## src/rtl/clock_time_core_pkg.sv

```systemverilog
// Shared codes, field limits and wrap helpers for the clock timekeeping core.
// The FSM state encoding doubles as the Blink field-select code.
package clock_time_core_pkg;

    localparam logic [1:0] BLINK_NONE = 2'b00;
    localparam logic [1:0] BLINK_SEC  = 2'b01;
    localparam logic [1:0] BLINK_MIN  = 2'b10;
    localparam logic [1:0] BLINK_HOUR = 2'b11;

    typedef enum logic [1:0] {
        RUN      = BLINK_NONE,
        SET_SEC  = BLINK_SEC,
        SET_MIN  = BLINK_MIN,
        SET_HOUR = BLINK_HOUR
    } state_t;

    localparam logic [7:0] SEC_MAX  = 8'd59;
    localparam logic [7:0] MIN_MAX  = 8'd59;
    localparam logic [7:0] HOUR_MAX = 8'd23;

    localparam int HOUR_LSB = 16;
    localparam int MIN_LSB  = 8;
    localparam int SEC_LSB  = 0;

    // Explicit compare-and-wrap keeps every field inside 0..max.
    function automatic logic [7:0] inc_wrap(input logic [7:0] v, input logic [7:0] max);
        return (v >= max) ? 8'd0 : v + 8'd1;
    endfunction

    function automatic logic [7:0] dec_wrap(input logic [7:0] v, input logic [7:0] max);
        return (v == 8'd0 || v > max) ? max : v - 8'd1;
    endfunction

endpackage

```

## src/rtl/key_debounce.sv

```systemverilog
// Two-flop synchronizer plus stability counter for one active-low key.
// press pulses for one cycle on an accepted press; release produces nothing.
module key_debounce #(
    parameter int DEBOUNCE = 500_000
) (
    input  logic CLK,
    input  logic RST,
    input  logic key_n,
    output logic press
);

    localparam int CW = $clog2(DEBOUNCE + 1);
    localparam logic [CW-1:0] CNT_LAST = CW'(DEBOUNCE - 1);

    logic          sync1;
    logic          sync2;
    logic          level;
    logic [CW-1:0] cnt;
    logic          flip;

    // Flip on the DEBOUNCE-th consecutive cycle the synchronized level disagrees.
    assign flip = (sync2 != level) && (cnt == CNT_LAST);

    always_ff @(posedge CLK) begin
        if (RST) begin
            sync1 <= 1'b1;
            sync2 <= 1'b1;
            level <= 1'b1;
            cnt   <= '0;
            press <= 1'b0;
        end else begin
            sync1 <= key_n;
            sync2 <= sync1;
            press <= flip && level;
            if (sync2 == level) begin
                cnt <= '0;
            end else if (flip) begin
                level <= sync2;
                cnt   <= '0;
            end else begin
                cnt <= cnt + CW'(1);
            end
        end
    end

endmodule

```

## src/rtl/clock_time_core.sv

```systemverilog
// Hours/minutes/seconds counter with key-driven time setting; feeds the
// seven-segment stage with binary fields and the field-under-edit code.
module clock_time_core
    import clock_time_core_pkg::*;
#(
    parameter int TICK_DIV = 50_000_000,
    parameter int DEBOUNCE = 500_000
) (
    input  logic        CLK,
    input  logic        RST,
    input  logic        KEY_Mode_n,
    input  logic        KEY_Inc_n,
    input  logic        KEY_Dec_n,
    output logic [23:0] Number_Data,
    output logic [1:0]  Blink,
    output logic        Sec_Tick
);

    localparam int PW = $clog2(TICK_DIV);
    localparam logic [PW-1:0] PRESC_LAST = PW'(TICK_DIV - 1);

    logic          mode_ev;
    logic          inc_ev;
    logic          dec_ev;
    logic          inc_only;
    logic          dec_only;
    logic          tick;
    state_t        state_q;
    state_t        state_d;
    logic [PW-1:0] presc_q;
    logic [7:0]    hour_q, min_q, sec_q;
    logic [7:0]    hour_d, min_d, sec_d;

    key_debounce #(.DEBOUNCE(DEBOUNCE)) u_key_mode (
        .CLK(CLK), .RST(RST), .key_n(KEY_Mode_n), .press(mode_ev)
    );
    key_debounce #(.DEBOUNCE(DEBOUNCE)) u_key_inc (
        .CLK(CLK), .RST(RST), .key_n(KEY_Inc_n), .press(inc_ev)
    );
    key_debounce #(.DEBOUNCE(DEBOUNCE)) u_key_dec (
        .CLK(CLK), .RST(RST), .key_n(KEY_Dec_n), .press(dec_ev)
    );

    // Inc and Dec landing together cancel each other.
    assign inc_only = inc_ev && !dec_ev;
    assign dec_only = dec_ev && !inc_ev;
    assign tick     = (state_q == RUN) && (presc_q == PRESC_LAST);

    always_comb begin
        state_d = state_q;
        if (mode_ev) begin
            case (state_q)
                RUN:      state_d = SET_HOUR;
                SET_HOUR: state_d = SET_MIN;
                SET_MIN:  state_d = SET_SEC;
                default:  state_d = RUN;
            endcase
        end
    end

    // Field updates use the current state, so a same-cycle Mode event advances afterwards.
    always_comb begin
        hour_d = hour_q;
        min_d  = min_q;
        sec_d  = sec_q;
        case (state_q)
            RUN: begin
                if (tick) begin
                    sec_d = inc_wrap(sec_q, SEC_MAX);
                    if (sec_q == SEC_MAX) begin
                        min_d = inc_wrap(min_q, MIN_MAX);
                        if (min_q == MIN_MAX) begin
                            hour_d = inc_wrap(hour_q, HOUR_MAX);
                        end
                    end
                end
            end
            SET_HOUR: begin
                if (inc_only)      hour_d = inc_wrap(hour_q, HOUR_MAX);
                else if (dec_only) hour_d = dec_wrap(hour_q, HOUR_MAX);
            end
            SET_MIN: begin
                if (inc_only)      min_d = inc_wrap(min_q, MIN_MAX);
                else if (dec_only) min_d = dec_wrap(min_q, MIN_MAX);
            end
            default: begin
                if (inc_only)      sec_d = inc_wrap(sec_q, SEC_MAX);
                else if (dec_only) sec_d = dec_wrap(sec_q, SEC_MAX);
            end
        endcase
    end

    always_ff @(posedge CLK) begin
        if (RST) begin
            state_q  <= RUN;
            presc_q  <= '0;
            Sec_Tick <= 1'b0;
            hour_q   <= 8'd0;
            min_q    <= 8'd0;
            sec_q    <= 8'd0;
        end else begin
            state_q  <= state_d;
            Sec_Tick <= tick;
            hour_q   <= hour_d;
            min_q    <= min_d;
            sec_q    <= sec_d;
            // Held at zero while setting so the first second back in RUN is full length.
            if (state_q != RUN || tick) begin
                presc_q <= '0;
            end else begin
                presc_q <= presc_q + PW'(1);
            end
        end
    end

    assign Number_Data[HOUR_LSB +: 8] = hour_q;
    assign Number_Data[MIN_LSB +: 8]  = min_q;
    assign Number_Data[SEC_LSB +: 8]  = sec_q;
    assign Blink = state_q;

endmodule

```

## config.mk

```make
export PLATFORM = asap7
export DESIGN_NAME = clock_time_core
export DESIGN_NICKNAME = d
export VERILOG_FILES = /design/src/rtl/clock_time_core_pkg.sv /design/src/rtl/key_debounce.sv /design/src/rtl/clock_time_core.sv
export SDC_FILE = /design/constraint.sdc
export NUM_CORES = 1
export LEC_CHECK = 0
export ABC_AREA = 0
export BUFFER_PORTS_ARGS = -buffer_cell BUFx3_ASAP7_75t_R
export CORE_MARGIN = 1.2
export CORE_UTILIZATION = 25
export CORNER = BC
export DETAILED_ROUTE_END_ITERATION = 12
export GPL_TIMING_DRIVEN = 0
export PLACE_DENSITY = 0.5
export SYNTH_ARGS = -nofsm -noshare
export SYNTH_HDL_FRONTEND = slang
export SYNTH_HIERARCHICAL = 1
export SYNTH_MINIMUM_KEEP_SIZE = 0
export SYNTH_SLANG_ARGS = --single-unit
export TNS_END_PERCENT = 50
```

## constraint.sdc

```tcl
# times in ps, capacitances in fF
create_clock -name CLK -period 390 [get_ports CLK]
set_clock_uncertainty 20 [all_clocks]
set_input_delay 78 -clock CLK [delete_from_list [all_inputs] [get_ports CLK]]
set_output_delay 78 -clock CLK [all_outputs]
set_load 0.5 [all_outputs]
```

==> results.rst, run 1 <==
.. list-table::
   :header-rows: 1

   * - Metric
     - Value
   * - Placement Rows
     - 69
   * - Number of buffers inserted during clock tree synthesis
     - 17
   * - Top-area cell type share of the netlist area
     - 0.374
   * - Post-cts gate resize count
     - 0
   * - Reg area
     - roughly 34 µm²
   * - Average cell area after synthesis
     - roughly 0.13 µm²
   * - Count of cell types in the netlist
     - 39
   * - CTS tree
     - built
   * - Clock slew seen by the registers of the worst setup and hold paths
     - 10 ps
   * - Area of the placeable core
     - about 350 µm²
   * - First drt pass iteration count
     - 4
   * - Worst-case clock buffer depth
     - 2
   * - Setup bufs post-CTS
     - 0
   * - Signed area change from the synthesized netlist to the final layout
     - 13.8%
   * - Wire length of the first global-routing pass
     - around 2700 µm
   * - Fraction of registers with async set/reset
     - 0
   * - Number of diodes
     - 0
   * - Maximum fanout along the worst path
     - 7
   * - Maximum level of the CTS H-tree
     - 4
   * - Post-placement cell count
     - roughly 850
   * - Critical path class
     - flop to flop
   * - Post-layout instance count excluding filler cells
     - 882
   * - Synthesized flop and latch total
     - between 100 and 150
   * - Setup total negative slack
     - 0 ps
   * - X dimension of the die
     - 21.3 µm
   * - Yosys warns
     - 35
   * - Portion of the post-synthesis area used by sequential elements
     - 0.374
   * - GR Util M2
     - 0.111
   * - Static leakage
     - 68.7 nW
   * - Max-cap viol count
     - 0
   * - Cell area power density
     - roughly 11000 nW/µm²
   * - Sequential power share
     - 0.414
   * - Shortest clock period the worst path allows after layout
     - around 280 ps
   * - Switching power summed over all nets
     - between 0.2 and 0.25 mW
   * - Buffers added on ports
     - 24
   * - Antenna violation net count after detailed routing
     - 0
   * - Layer with the highest usage
     - M2
   * - Maximum number of pins on one net before global-route repair
     - 18
   * - CP Launch Type
     - flop
   * - Initial Util
     - 0.255
   * - Normalized max-slew margin
     - 0.810
   * - Sw Ratio
     - 0.197
   * - Outcome
     - finished clean
   * - Clock network power share
     - 0.560
   * - Count of pins on the block boundary
     - 32
   * - DP Area
     - 96.0 µm²
   * - Number of inserted filler cells in the final layout
     - approximately 1600
   * - M4 track demand over resource
     - 0.0137
   * - Vias post-DR
     - between 6000 and 7000
   * - Endpoints failing hold
     - 0
   * - GR Util All Layers
     - 0.0447
   * - Clock latency on the worst-skew pair
     - roughly 63 ps
   * - Total overflow reported by the global router
     - 0
   * - Cell at the root of the clock tree
     - BUFx4
   * - Hold/Removal Path Class
     - input port to flop
   * - Post-synthesis cell type with the largest combined area
     - DFFHQNx1
   * - Top area cells in the synthesized netlist
     - DFFHQNx1 (37%), NAND2x1 (6.2%), AND3x1 (5.3%)
   * - Drc violations
     - 0
   * - Final weighted congestion in routability-driven placement
     - around 0.53
   * - Final routed wire length divided by cell count
     - between 1.5 and 2 µm
   * - Main flop type after synthesis
     - DFFHQNx1
   * - Detail Placement HPWL
     - approximately 1100 µm
   * - Number of design-rule violations left by the first detailed-router iteration
     - approximately 150
   * - Net total in the final layout
     - about 740
   * - Count of endpoints failing setup in the final report
     - 0
   * - Total M3 wirelength after detailed routing
     - approximately 770 µm
   * - Slew of the pin with the lowest slew margin
     - just over 60 ps
   * - Portion of total power attributed to combinational logic
     - 0.026
   * - Die Outline Area
     - 455 µm²
   * - Largest voltage drop on the vdd net
     - about 0.004 V
   * - Total power
     - between 1 and 1.5 mW
   * - Post-route standard cell area excluding fillers
     - approximately 100 µm²
   * - Required time at the worst-slack endpoint
     - between 400 and 500 ps
   * - M3 Track Usage GR
     - 0.0841
   * - Arrival time reported for the critical path endpoint
     - approximately 310 ps
   * - Number of max-slew violations in the final report
     - 0
   * - Vias in the first global route
     - between 5000 and 6000
   * - Share of the cycle needed by the critical path after routing
     - 0.721
   * - Routed length on M2
     - 768 µm
   * - Hold buffer count at CTS
     - 0
   * - Chip Height
     - between 20 and 25 µm
   * - Total area of multi-input combinational cells
     - roughly 50 µm²
   * - Setup repair after global routing missed its margin
     - no
   * - Share of final-layout standard cells stronger than drive strength 1
     - 0.327
   * - Setup slack, reg-to-reg
     - between 100 and 150 ps
   * - Fmax
     - 3.56 GHz
   * - Instance count of the mapped netlist
     - 683
   * - Mapped Area
     - between 80 and 90 µm²
   * - Total clock sinks
     - roughly 120
   * - Total internal power
     - around 0.9 mW
   * - Routed M4 length
     - between 90 and 100 µm
   * - Final wirelength
     - between 1500 and 2000 µm
   * - Worst setup EP type
     - flop
   * - DR vias/cell
     - 6.88
per-layer routing:
layer	part of all wire	vias to the layer above
M7	0	-
M1	-	2535
M3	0.46	219
M6	0	0
M2	0.46	3288
M5	0.011	0
M4	0.059	23
Yosys cell counts (12+ instances only):
cell type    n
OAI21x1     39
AND3x2      15
OA211x2     29
INVx1       49
AO21x1      23
AND4x1      17
AND2x4      13
NAND2x1     64
XOR2x2      20
AND3x1      54
OR5x1       23
DFFHQNx1   115
OR3x1       41
AND2x2      14
OR2x2       24
OA21x2      12
BUFx2       33
OR4x1       27
sequential cells by signal, summed over array words and instances (netlist names), 2 cells and up:
signal          cells
presc_q            26
u_key_dec/cnt      19
u_key_inc/cnt      19
u_key_mode/cnt     19
min_q               6
sec_q               6
hour_q              5
Blink               2
logic make-up (layout without fill, tap and decap cells):
| group | after synthesis | in the layout | synth area share |
|---|---|---|---|
| xor gates and xnor gates | 25 | 25 | 0.0449 |
| other | 1 | 7 | 0.000488 |
| and+or+nand+nor | 313 | 313 | 0.335 |
| AOI/OAI and AO/OA | 133 | 133 | 0.174 |
| buffers and inverters | 96 | 151 | 0.0706 |
| DFF | 115 | 115 | 0.374 |
metrics by stage:
| step | hold slack, ps | setup slack (ps) | utilization |
|---|---|---|---|
| after floorplan | 10.3 | 119 | - |
| after global placement | 10.6 | 104 | 0.273 |
| after detailed placement | 10.6 | 105 | 0.273 |
| after CTS | 7.85 | 109 | 0.290 |
| after global routing | 6.41 | 103 | 0.290 |
| final | 8.82 | 109 | 0.290 |
power by group through the flow:
stage | Clock [mW] | Combinational [mW] | Sequential (mW)
finish | 0.611 | 0.0289 | 0.453
global route | 0.635 | 0.0305 | 0.452
CTS | 0.621 | 0.0292 | 0.453
detailed placement | 0 | 0.0292 | 0.466
global placement | 0 | 0.0291 | 0.466
floorplan | 0 | 0.0231 | 0.466
cells in the final DEF (no fill, tap or decap), types with 9 or more instances in the layout:
cell and count:
OR2x2 24, OR4x1 27, INVx1 49, BUFx2 35, OA211x2 29, NAND2x1 64
DFFHQNx1 115, NOR2x1 9, AND2x4 13, AND3x1 54, OAI21x1 39, AND2x2 14
XOR2x2 20, AO21x1 23, OA21x2 12, OR3x1 41, OR5x1 23, BUFx3 27
AND4x1 17, AND3x2 15, BUFx10 16, AOI21x1 9
critical path, cell delays in order, from the launching register on:
cell,delay (ps)
DFFHQNx1,48
OR5x1,43
OR5x1,49
OR3x2,39
OR3x1,30
XOR2x2,28
AND2x4,13
final timing paths:
path / start / end / cells past startpoint
worst max register to register: presc_q[0]$_SDFF_PP0_ / presc_q[22]$_SDFF_PP0_ / 6
worst min-delay path: KEY_Mode_n / u_key_mode/sync1$_SDFF_PP1_ / 2
worst max-delay path: presc_q[0]$_SDFF_PP0_ / presc_q[22]$_SDFF_PP0_ / 6
worst min register to register: u_key_dec/sync1$_SDFF_PP1_ / u_key_dec/sync2$_SDFF_PP1_ / 1
area by class of cell:
class	instances	area share
Multi-Input combinational cell	471	0.487
Sequential cell	115	0.329
Clock buffer	28	0.0565
Buffer	47	0.0410
Tap cell	138	0.0395
Inverter	49	0.0210
Timing Repair Buffer	24	0.0206
Tie cell	7	0.00300
Clock inverter	3	0.00243
Note: power is estimated with default switching activity, not from simulation.
==> run 2: changes to the inputs <==
clock period = 265 ps   (was 390 ps; I/O delays follow)
==> run 2 against run 1 <==
  * Flip-flop and latch count did not move
  * Via count grew 3.2%
  * Maximum frequency rose by 8.9%
  * Largest cell class unchanged
  * Largest power group unchanged
  * Highest routed layer unchanged
==> results.rst, run 2 (same netlist as run 1, synthesis figures left out) <==
.. list-table::
   :header-rows: 1

   * - Metric
     - Value
   * - DP Area
     - 96.0 µm² (unchanged)
   * - Normalized max-slew margin
     - 0.815 (was 0.810)
   * - DR vias/cell
     - 6.93 (was 6.88)
   * - Total power
     - 1.63 mW (was 1.09 mW)
   * - Number of buffers inserted during clock tree synthesis
     - 17 (unchanged)
   * - GR Util All Layers
     - 0.0440 (was 0.0447)
   * - Number of diodes
     - 0 (unchanged)
   * - Initial Util
     - 0.255 (unchanged)
   * - Total internal power
     - 1.29 mW (was 0.877 mW)
   * - Number of flip-flops under the largest register name
     - 26 (unchanged)
   * - Signed area change from the synthesized netlist to the final layout
     - 15.8% (was 13.8%)
   * - Worst setup EP type
     - flop (unchanged)
   * - Clock latency on the worst-skew pair
     - 64 ps (was 63 ps)
   * - CTS tree
     - built (unchanged)
   * - Final routed wire length divided by cell count
     - 1.83 µm (was 1.87 µm)
   * - Outcome
     - finished clean (unchanged)
   * - Sequential power share
     - 0.408 (was 0.414)
   * - Worst-case clock buffer depth
     - 2 (unchanged)
   * - Hold/Removal Path Class
     - input port to flop (unchanged)
   * - Post-route standard cell area excluding fillers
     - 104 µm² (was 102 µm²)
   * - Static leakage
     - 70.8 nW (was 68.7 nW)
   * - Detail Placement HPWL
     - 1150 µm (was 1140 µm)
   * - CP Launch Type
     - flop (unchanged)
   * - Final weighted congestion in routability-driven placement
     - 0.557 (was 0.535)
   * - Hold slack
     - 8.49 ps (was 8.82 ps)
   * - Routed length on M2
     - 771 µm (was 768 µm)
   * - Setup total negative slack
     - 0 ps (unchanged)
   * - Die Outline Area
     - 455 µm² (unchanged)
   * - Commonest cells after routing, fill and taps aside
     - DFFHQNx1 (114), NAND2x1 (64), AND3x1 (54) (was DFFHQNx1 (115), NAND2x1 (64), AND3x1 (54))
   * - Routed M4 length
     - 79 µm (was 98 µm)
   * - Slew of the pin with the lowest slew margin
     - 59.3 ps (was 60.8 ps)
   * - Buffers added on ports
     - 24 (unchanged)
   * - Antenna violation net count after detailed routing
     - 0 (unchanged)
   * - Final wirelength
     - 1660 µm (was 1650 µm)
   * - Largest voltage drop on the vdd net
     - 0.00537 V (was 0.00407 V)
   * - Net total in the final layout
     - 757 (was 737)
   * - Share of the cycle needed by the critical path after routing
     - 0.974 (was 0.721)
   * - Cell area power density
     - 15700 nW/µm² (was 10700 nW/µm²)
   * - Portion of total power attributed to combinational logic
     - 0.030 (was 0.026)
   * - Number of max-slew violations in the final report
     - 0 (unchanged)
   * - Endpoints failing hold
     - 0 (unchanged)
   * - Sw Ratio
     - 0.207 (was 0.197)
   * - Wire length of the first global-routing pass
     - 2670 µm (was 2710 µm)
   * - Count of endpoints failing setup in the final report
     - 0 (unchanged)
   * - Area of the placeable core
     - 351 µm² (unchanged)
   * - Max-cap viol count
     - 0 (unchanged)
   * - Shortest clock period the worst path allows after layout
     - 258 ps (was 281 ps)
   * - Clock slew seen by the registers of the worst setup and hold paths
     - 11 ps (was 10 ps)
   * - Chip Height
     - 21.3 µm (unchanged)
   * - Critical path class
     - flop to flop (unchanged)
   * - Total M3 wirelength after detailed routing
     - 782 µm (was 767 µm)
   * - Arrival time reported for the critical path endpoint
     - 294 ps (was 314 ps)
   * - Total clock sinks
     - 115 (unchanged)
   * - Largest Register
     - presc_q (unchanged)
   * - Maximum fanout along the worst path
     - 7 (unchanged)
   * - Drc violations
     - 0 (unchanged)
   * - Cell at the root of the clock tree
     - BUFx4 (unchanged)
   * - Vias post-DR
     - 6259 (was 6065)
   * - Required time at the worst-slack endpoint
     - 301 ps (was 423 ps)
   * - Placement Rows
     - 69 (unchanged)
   * - X dimension of the die
     - 21.3 µm (unchanged)
   * - Clock network power share
     - 0.562 (was 0.560)
   * - Setup slack, reg-to-reg
     - 7 ps (was 109 ps)
   * - First drt pass iteration count
     - 4 (unchanged)
   * - Maximum level of the CTS H-tree
     - 4 (unchanged)
   * - Commonest non-fill, non-tap cell in the layout
     - DFFHQNx1 (unchanged)
   * - Number of design-rule violations left by the first detailed-router iteration
     - 137 (was 145)
   * - Maximum number of pins on one net before global-route repair
     - 18 (unchanged)
   * - Fmax
     - 3.87 GHz (was 3.56 GHz)
   * - Switching power summed over all nets
     - 0.337 mW (was 0.216 mW)
   * - Count of pins on the block boundary
     - 32 (unchanged)
   * - Vias in the first global route
     - 5691 (was 5650)
   * - Total overflow reported by the global router
     - 0 (unchanged)
   * - Share of final-layout standard cells stronger than drive strength 1
     - 0.348 (was 0.327)
==> run 2: cell types whose count changed in the layout (fill, tap and decap cells not counted), sizes merged <==
cell,change
BUF,+18
INV,+3
==> run 2: timing repair <==
action / CTS / global route
hold buffers: 10 / 0
pin swaps: 5 / 2
setup endpoints to repair: 14 / 8
setup buffers: 3 / 7
resized for setup: 2 / 0
cloned: 0 / 0
endpoints found under the hold margin: 9 / 0
==> run 2: worst max-delay path, stage by stage (launching register included) <==
cell and delay [ps]:
DFFHQNx1 43, OR5x1 42, OR5x1 39, OR3x2 34, OR3x1 30, XOR2x2 28
AND2x4 13
==> run 2: worst paths after layout <==
| kind | start | endpoint | depth (start not counted) |
|---|---|---|---|
| hold reg to reg | u_key_inc/sync1$_SDFF_PP1_ | u_key_inc/sync2$_SDFF_PP1_ | 1 |
| setup reg to reg | presc_q[2]$_SDFF_PP0_ | presc_q[22]$_SDFF_PP0_ | 6 |
| setup / recovery | presc_q[2]$_SDFF_PP0_ | presc_q[22]$_SDFF_PP0_ | 6 |
| hold / removal | RST | u_key_mode/sync2$_SDFF_PP1_ | 4 |
==> run 2: layout make-up <==
| type | count | area [µm²] |
|---|---|---|
| sequential | 115 | 33.5 |
| timing repair buffer | 44 | 3.70 |
| inverter | 49 | 2.14 |
| buffer | 47 | 4.18 |
| tap | 138 | 4.02 |
| tie | 7 | 0.306 |
| clock inverter | 6 | 0.569 |
| fill | 1556 | 247 |
| multi-input combinational | 471 | 49.7 |
| clock buffer | 26 | 5.57 |
==> run 2: power by group through the flow <==
stage	clock (mW)	sequential [mW]	combinational, mW
CTS	0.927	0.666	0.0461
floorplan	0	0.685	0.0340
global placement	0	0.686	0.0427
global route	0.950	0.665	0.0515
finish	0.914	0.665	0.0486
detailed placement	0	0.686	0.0428
==> run 2: metrics by stage <==
stage	worst slack, ps	instances	util
2_1_floorplan	-5.84	689	-
3_3_place_gp	-21.0	851	0.273
3_5_place_dp	-21.1	851	0.273
4_1_cts	-6.44	896	0.294
5_1_grt	-0.209	903	0.296
6_report	6.93	903	0.296
==> run 2: metal layers <==
metal  share of wire  up-vias  global-route usage
M1                 -     2576                   -
M2              0.47     3467               0.109
M3              0.47      187              0.0836
M4             0.048       29              0.0132
M5             0.014        0             0.00934
M6                 0        0                   0
M7                 0        -                   0
==> run 3: changes to the inputs <==
ABC_AREA = default   (was 0)
CORE_ASPECT_RATIO = 1.25   (was default)
clock period = 270 ps   (was 265 ps; I/O delays follow)
==> run 3 against run 2 <==
  * Die area increased by 0.13%
  * Count of clock-buffer cells in the layout shrank 6
  * First-iteration DRC count grew 22%
  * Hold slack improved by 0.22 ps
  * Core utilization about the same
  * Flip-flop and latch count unchanged
  * Global-route usage increased by 0.11 points
  * Setup slack better by 1.7 ps
  * Largest cell class unchanged
==> results.rst, run 3 (same netlist as run 1, synthesis figures left out) <==
.. list-table::
   :header-rows: 1

   * - Metric
     - Value
   * - Clock slew seen by the registers of the worst setup and hold paths
     - 12 ps (was 11 ps)
   * - Largest Register
     - presc_q (unchanged)
   * - Pre-CTS setup slack
     - -16.0 ps (was -21.1 ps)
   * - Slew of the pin with the lowest slew margin
     - 62.6 ps (was 59.3 ps)
   * - Clock latency on the worst-skew pair
     - 64 ps (about the same)
   * - Shortest clock period the worst path allows after layout
     - 261 ps (was 258 ps)
   * - Crit path setup slack, layout
     - 8.66 ps (was 6.93 ps)
   * - Number of buffers inserted during clock tree synthesis
     - 17 (unchanged)
   * - Commonest non-fill, non-tap cell in the layout
     - DFFHQNx1 (unchanged)
   * - DR vias/cell
     - 6.77 (was 6.93)
   * - Total clock sinks
     - 115 (unchanged)
   * - Maximum fanout along the worst path
     - 5 (was 7)
   * - Maximum number of pins on one net before global-route repair
     - 18 (unchanged)
   * - X dimension of the die
     - 19.3 µm (was 21.3 µm)
   * - CP Launch Type
     - flop (unchanged)
   * - CTS tree
     - built (unchanged)
   * - Die Outline Area
     - 456 µm² (was 455 µm²)
   * - Portion of total power attributed to combinational logic
     - 0.028 (was 0.030)
   * - Area of the placeable core
     - 350 µm² (was 351 µm²)
   * - Cell at the root of the clock tree
     - BUFx4 (unchanged)
   * - Count of pins on the block boundary
     - 32 (unchanged)
   * - Number of flip-flops under the largest register name
     - 26 (unchanged)
   * - Wire length of the first global-routing pass
     - 2730 µm (was 2670 µm)
   * - Arrival time reported for the critical path endpoint
     - 294 ps (about the same)
   * - Vias in the first global route
     - 5760 (was 5691)
   * - Share of final-layout standard cells stronger than drive strength 1
     - 0.341 (was 0.348)
   * - Signed area change from the synthesized netlist to the final layout
     - 15.6% (was 15.8%)
   * - Fmax
     - 3.83 GHz (was 3.87 GHz)
   * - Setup slack, reg-to-reg
     - 9 ps (was 7 ps)
   * - Share of the cycle needed by the critical path after routing
     - 0.968 (was 0.974)
   * - Post-layout instance count excluding filler cells
     - 911 (was 903)
   * - Total overflow reported by the global router
     - 0 (unchanged)
   * - Worst setup EP type
     - flop (unchanged)
   * - Chip Height
     - 23.6 µm (was 21.3 µm)
   * - Initial Util
     - 0.256 (was 0.255)
   * - Net total in the final layout
     - 749 (was 757)
   * - Placement Rows
     - 77 (was 69)
   * - Maximum level of the CTS H-tree
     - 4 (unchanged)
   * - Count of endpoints failing setup in the final report
     - 0 (unchanged)
   * - Number of design-rule violations left by the first detailed-router iteration
     - 167 (was 137)
   * - Worst-case clock buffer depth
     - 2 (unchanged)
   * - Largest voltage drop on the vdd net
     - 0.00570 V (was 0.00537 V)
   * - First drt pass iteration count
     - 4 (unchanged)
   * - Drc violations
     - 0 (unchanged)
   * - Total internal power
     - 1.20 mW (was 1.29 mW)
   * - Critical path class
     - flop to flop (unchanged)
   * - Sw Ratio
     - 0.236 (was 0.207)
   * - Final weighted congestion in routability-driven placement
     - 0.517 (was 0.557)
   * - Setup repair after global routing missed its margin
     - no
   * - Final wirelength
     - 1670 µm (was 1660 µm)
   * - Antenna violation net count after detailed routing
     - 0 (unchanged)
   * - GR Util All Layers
     - 0.0452 (was 0.0440)
   * - Detail Placement HPWL
     - 1170 µm (was 1150 µm)
   * - Final routed wire length divided by cell count
     - 1.83 µm (about the same)
   * - Vias post-DR
     - 6167 (was 6259)
   * - Post-placement cell count
     - 867 (was 851)
   * - Number of max-slew violations in the final report
     - 0 (unchanged)
   * - Normalized max-slew margin
     - 0.805 (was 0.815)
   * - Setup total negative slack
     - 0 ps (unchanged)
   * - Commonest cells after routing, fill and taps aside
     - DFFHQNx1 (114), NAND2x1 (64), AND3x1 (54) (unchanged)
   * - Static leakage
     - 69.8 nW (was 70.8 nW)
   * - Endpoints failing hold
     - 0 (unchanged)
   * - Clock network power share
     - 0.558 (was 0.562)
   * - Max-cap viol count
     - 0 (unchanged)
   * - R2R depth
     - 6 (unchanged)
   * - Outcome
     - finished clean (unchanged)
   * - Switching power summed over all nets
     - 0.373 mW (was 0.337 mW)
   * - Cell area power density
     - 15200 nW/µm² (was 15700 nW/µm²)
   * - Number of diodes
     - 0 (unchanged)
   * - Sequential power share
     - 0.414 (was 0.408)
   * - Buffers added on ports
     - 24 (unchanged)
   * - Required time at the worst-slack endpoint
     - 303 ps (was 301 ps)
   * - Cell depth of the worst hold path
     - 4 (unchanged)
   * - Share of the core filled with cells in the final layout
     - 0.296 (about the same)
   * - Hold/Removal Path Class
     - input port to flop (unchanged)
-- run 3: cell types whose count changed in the layout (fill, tap and decap cells not counted), moves of 2 or more --
cell and delta:
BUFx3 -5, INVx6 +5, BUFx2 -4, BUFx4f -3, BUFx12 -2
-- run 3: power groups by stage --
stage / clock, mW / sequential (mW) / combinational, mW
global placement: 0 / 0.673 / 0.0421
finish: 0.880 / 0.652 / 0.0439
floorplan: 0 / 0.672 / 0.0333
CTS: 0.891 / 0.653 / 0.0445
global route: 0.914 / 0.652 / 0.0468
detailed placement: 0 / 0.673 / 0.0421
-- run 3: layer usage --
layer | wire [µm] | track usage | up-vias
M1 | - | - | 2558
M7 | 0 | 0 | -
M2 | 708 | 0.102 | 3381
M6 | 0 | 0 | 0
M4 | 86 | 0.0122 | 30
M3 | 843 | 0.0930 | 198
M5 | 32 | 0.0125 | 0
-- run 3: worst paths after layout --
kind | start | endpoint
max reg2reg | presc_q[0]$_SDFF_PP0_ | presc_q[22]$_SDFF_PP0_
max | presc_q[0]$_SDFF_PP0_ | presc_q[22]$_SDFF_PP0_
min reg2reg | u_key_inc/sync1$_SDFF_PP1_ | u_key_inc/sync2$_SDFF_PP1_
min | KEY_Dec_n | u_key_dec/sync1$_SDFF_PP1_
-- run 3: timing repair --
item,CTS,global route
resized for setup,2,0
hold buffers,7,0
setup endpoints to repair,3,13
pin swaps,4,2
hold endpoints to repair,8,0
setup buffers,2,3
-- run 3: layout make-up --
cell class | instances | area, µm²
tie cells | 7 | 0.306
repair buffers | 36 | 3.05
multi-input cells | 471 | 49.7
clock inverters | 12 | 1.50
clock buffers | 20 | 4.68
flip-flops and latches | 115 | 33.5
plain buffers | 47 | 4.18
inverters | 49 | 2.14
well taps | 154 | 4.49
fillers | 1587 | 247
-- run 3: per-stage QoR --
stage                     hold slack (ps)  power, mW  instance area [µm²]
final                                8.71       1.58                  104
after CTS                            6.44       1.59                  103
after detailed placement             10.6      0.715                 96.4
after global placement               10.5      0.715                 96.4
after floorplan                      10.3      0.706                 89.9
after global routing                 5.12       1.61                  104
-- run 3: critical path: stages, from the launching register on --
cell and delay, ps:
DFFHQNx2 50, OR5x1 38, OR5x1 39, OR3x2 32, OR3x1 30, XOR2x2 28
AND2x4 13
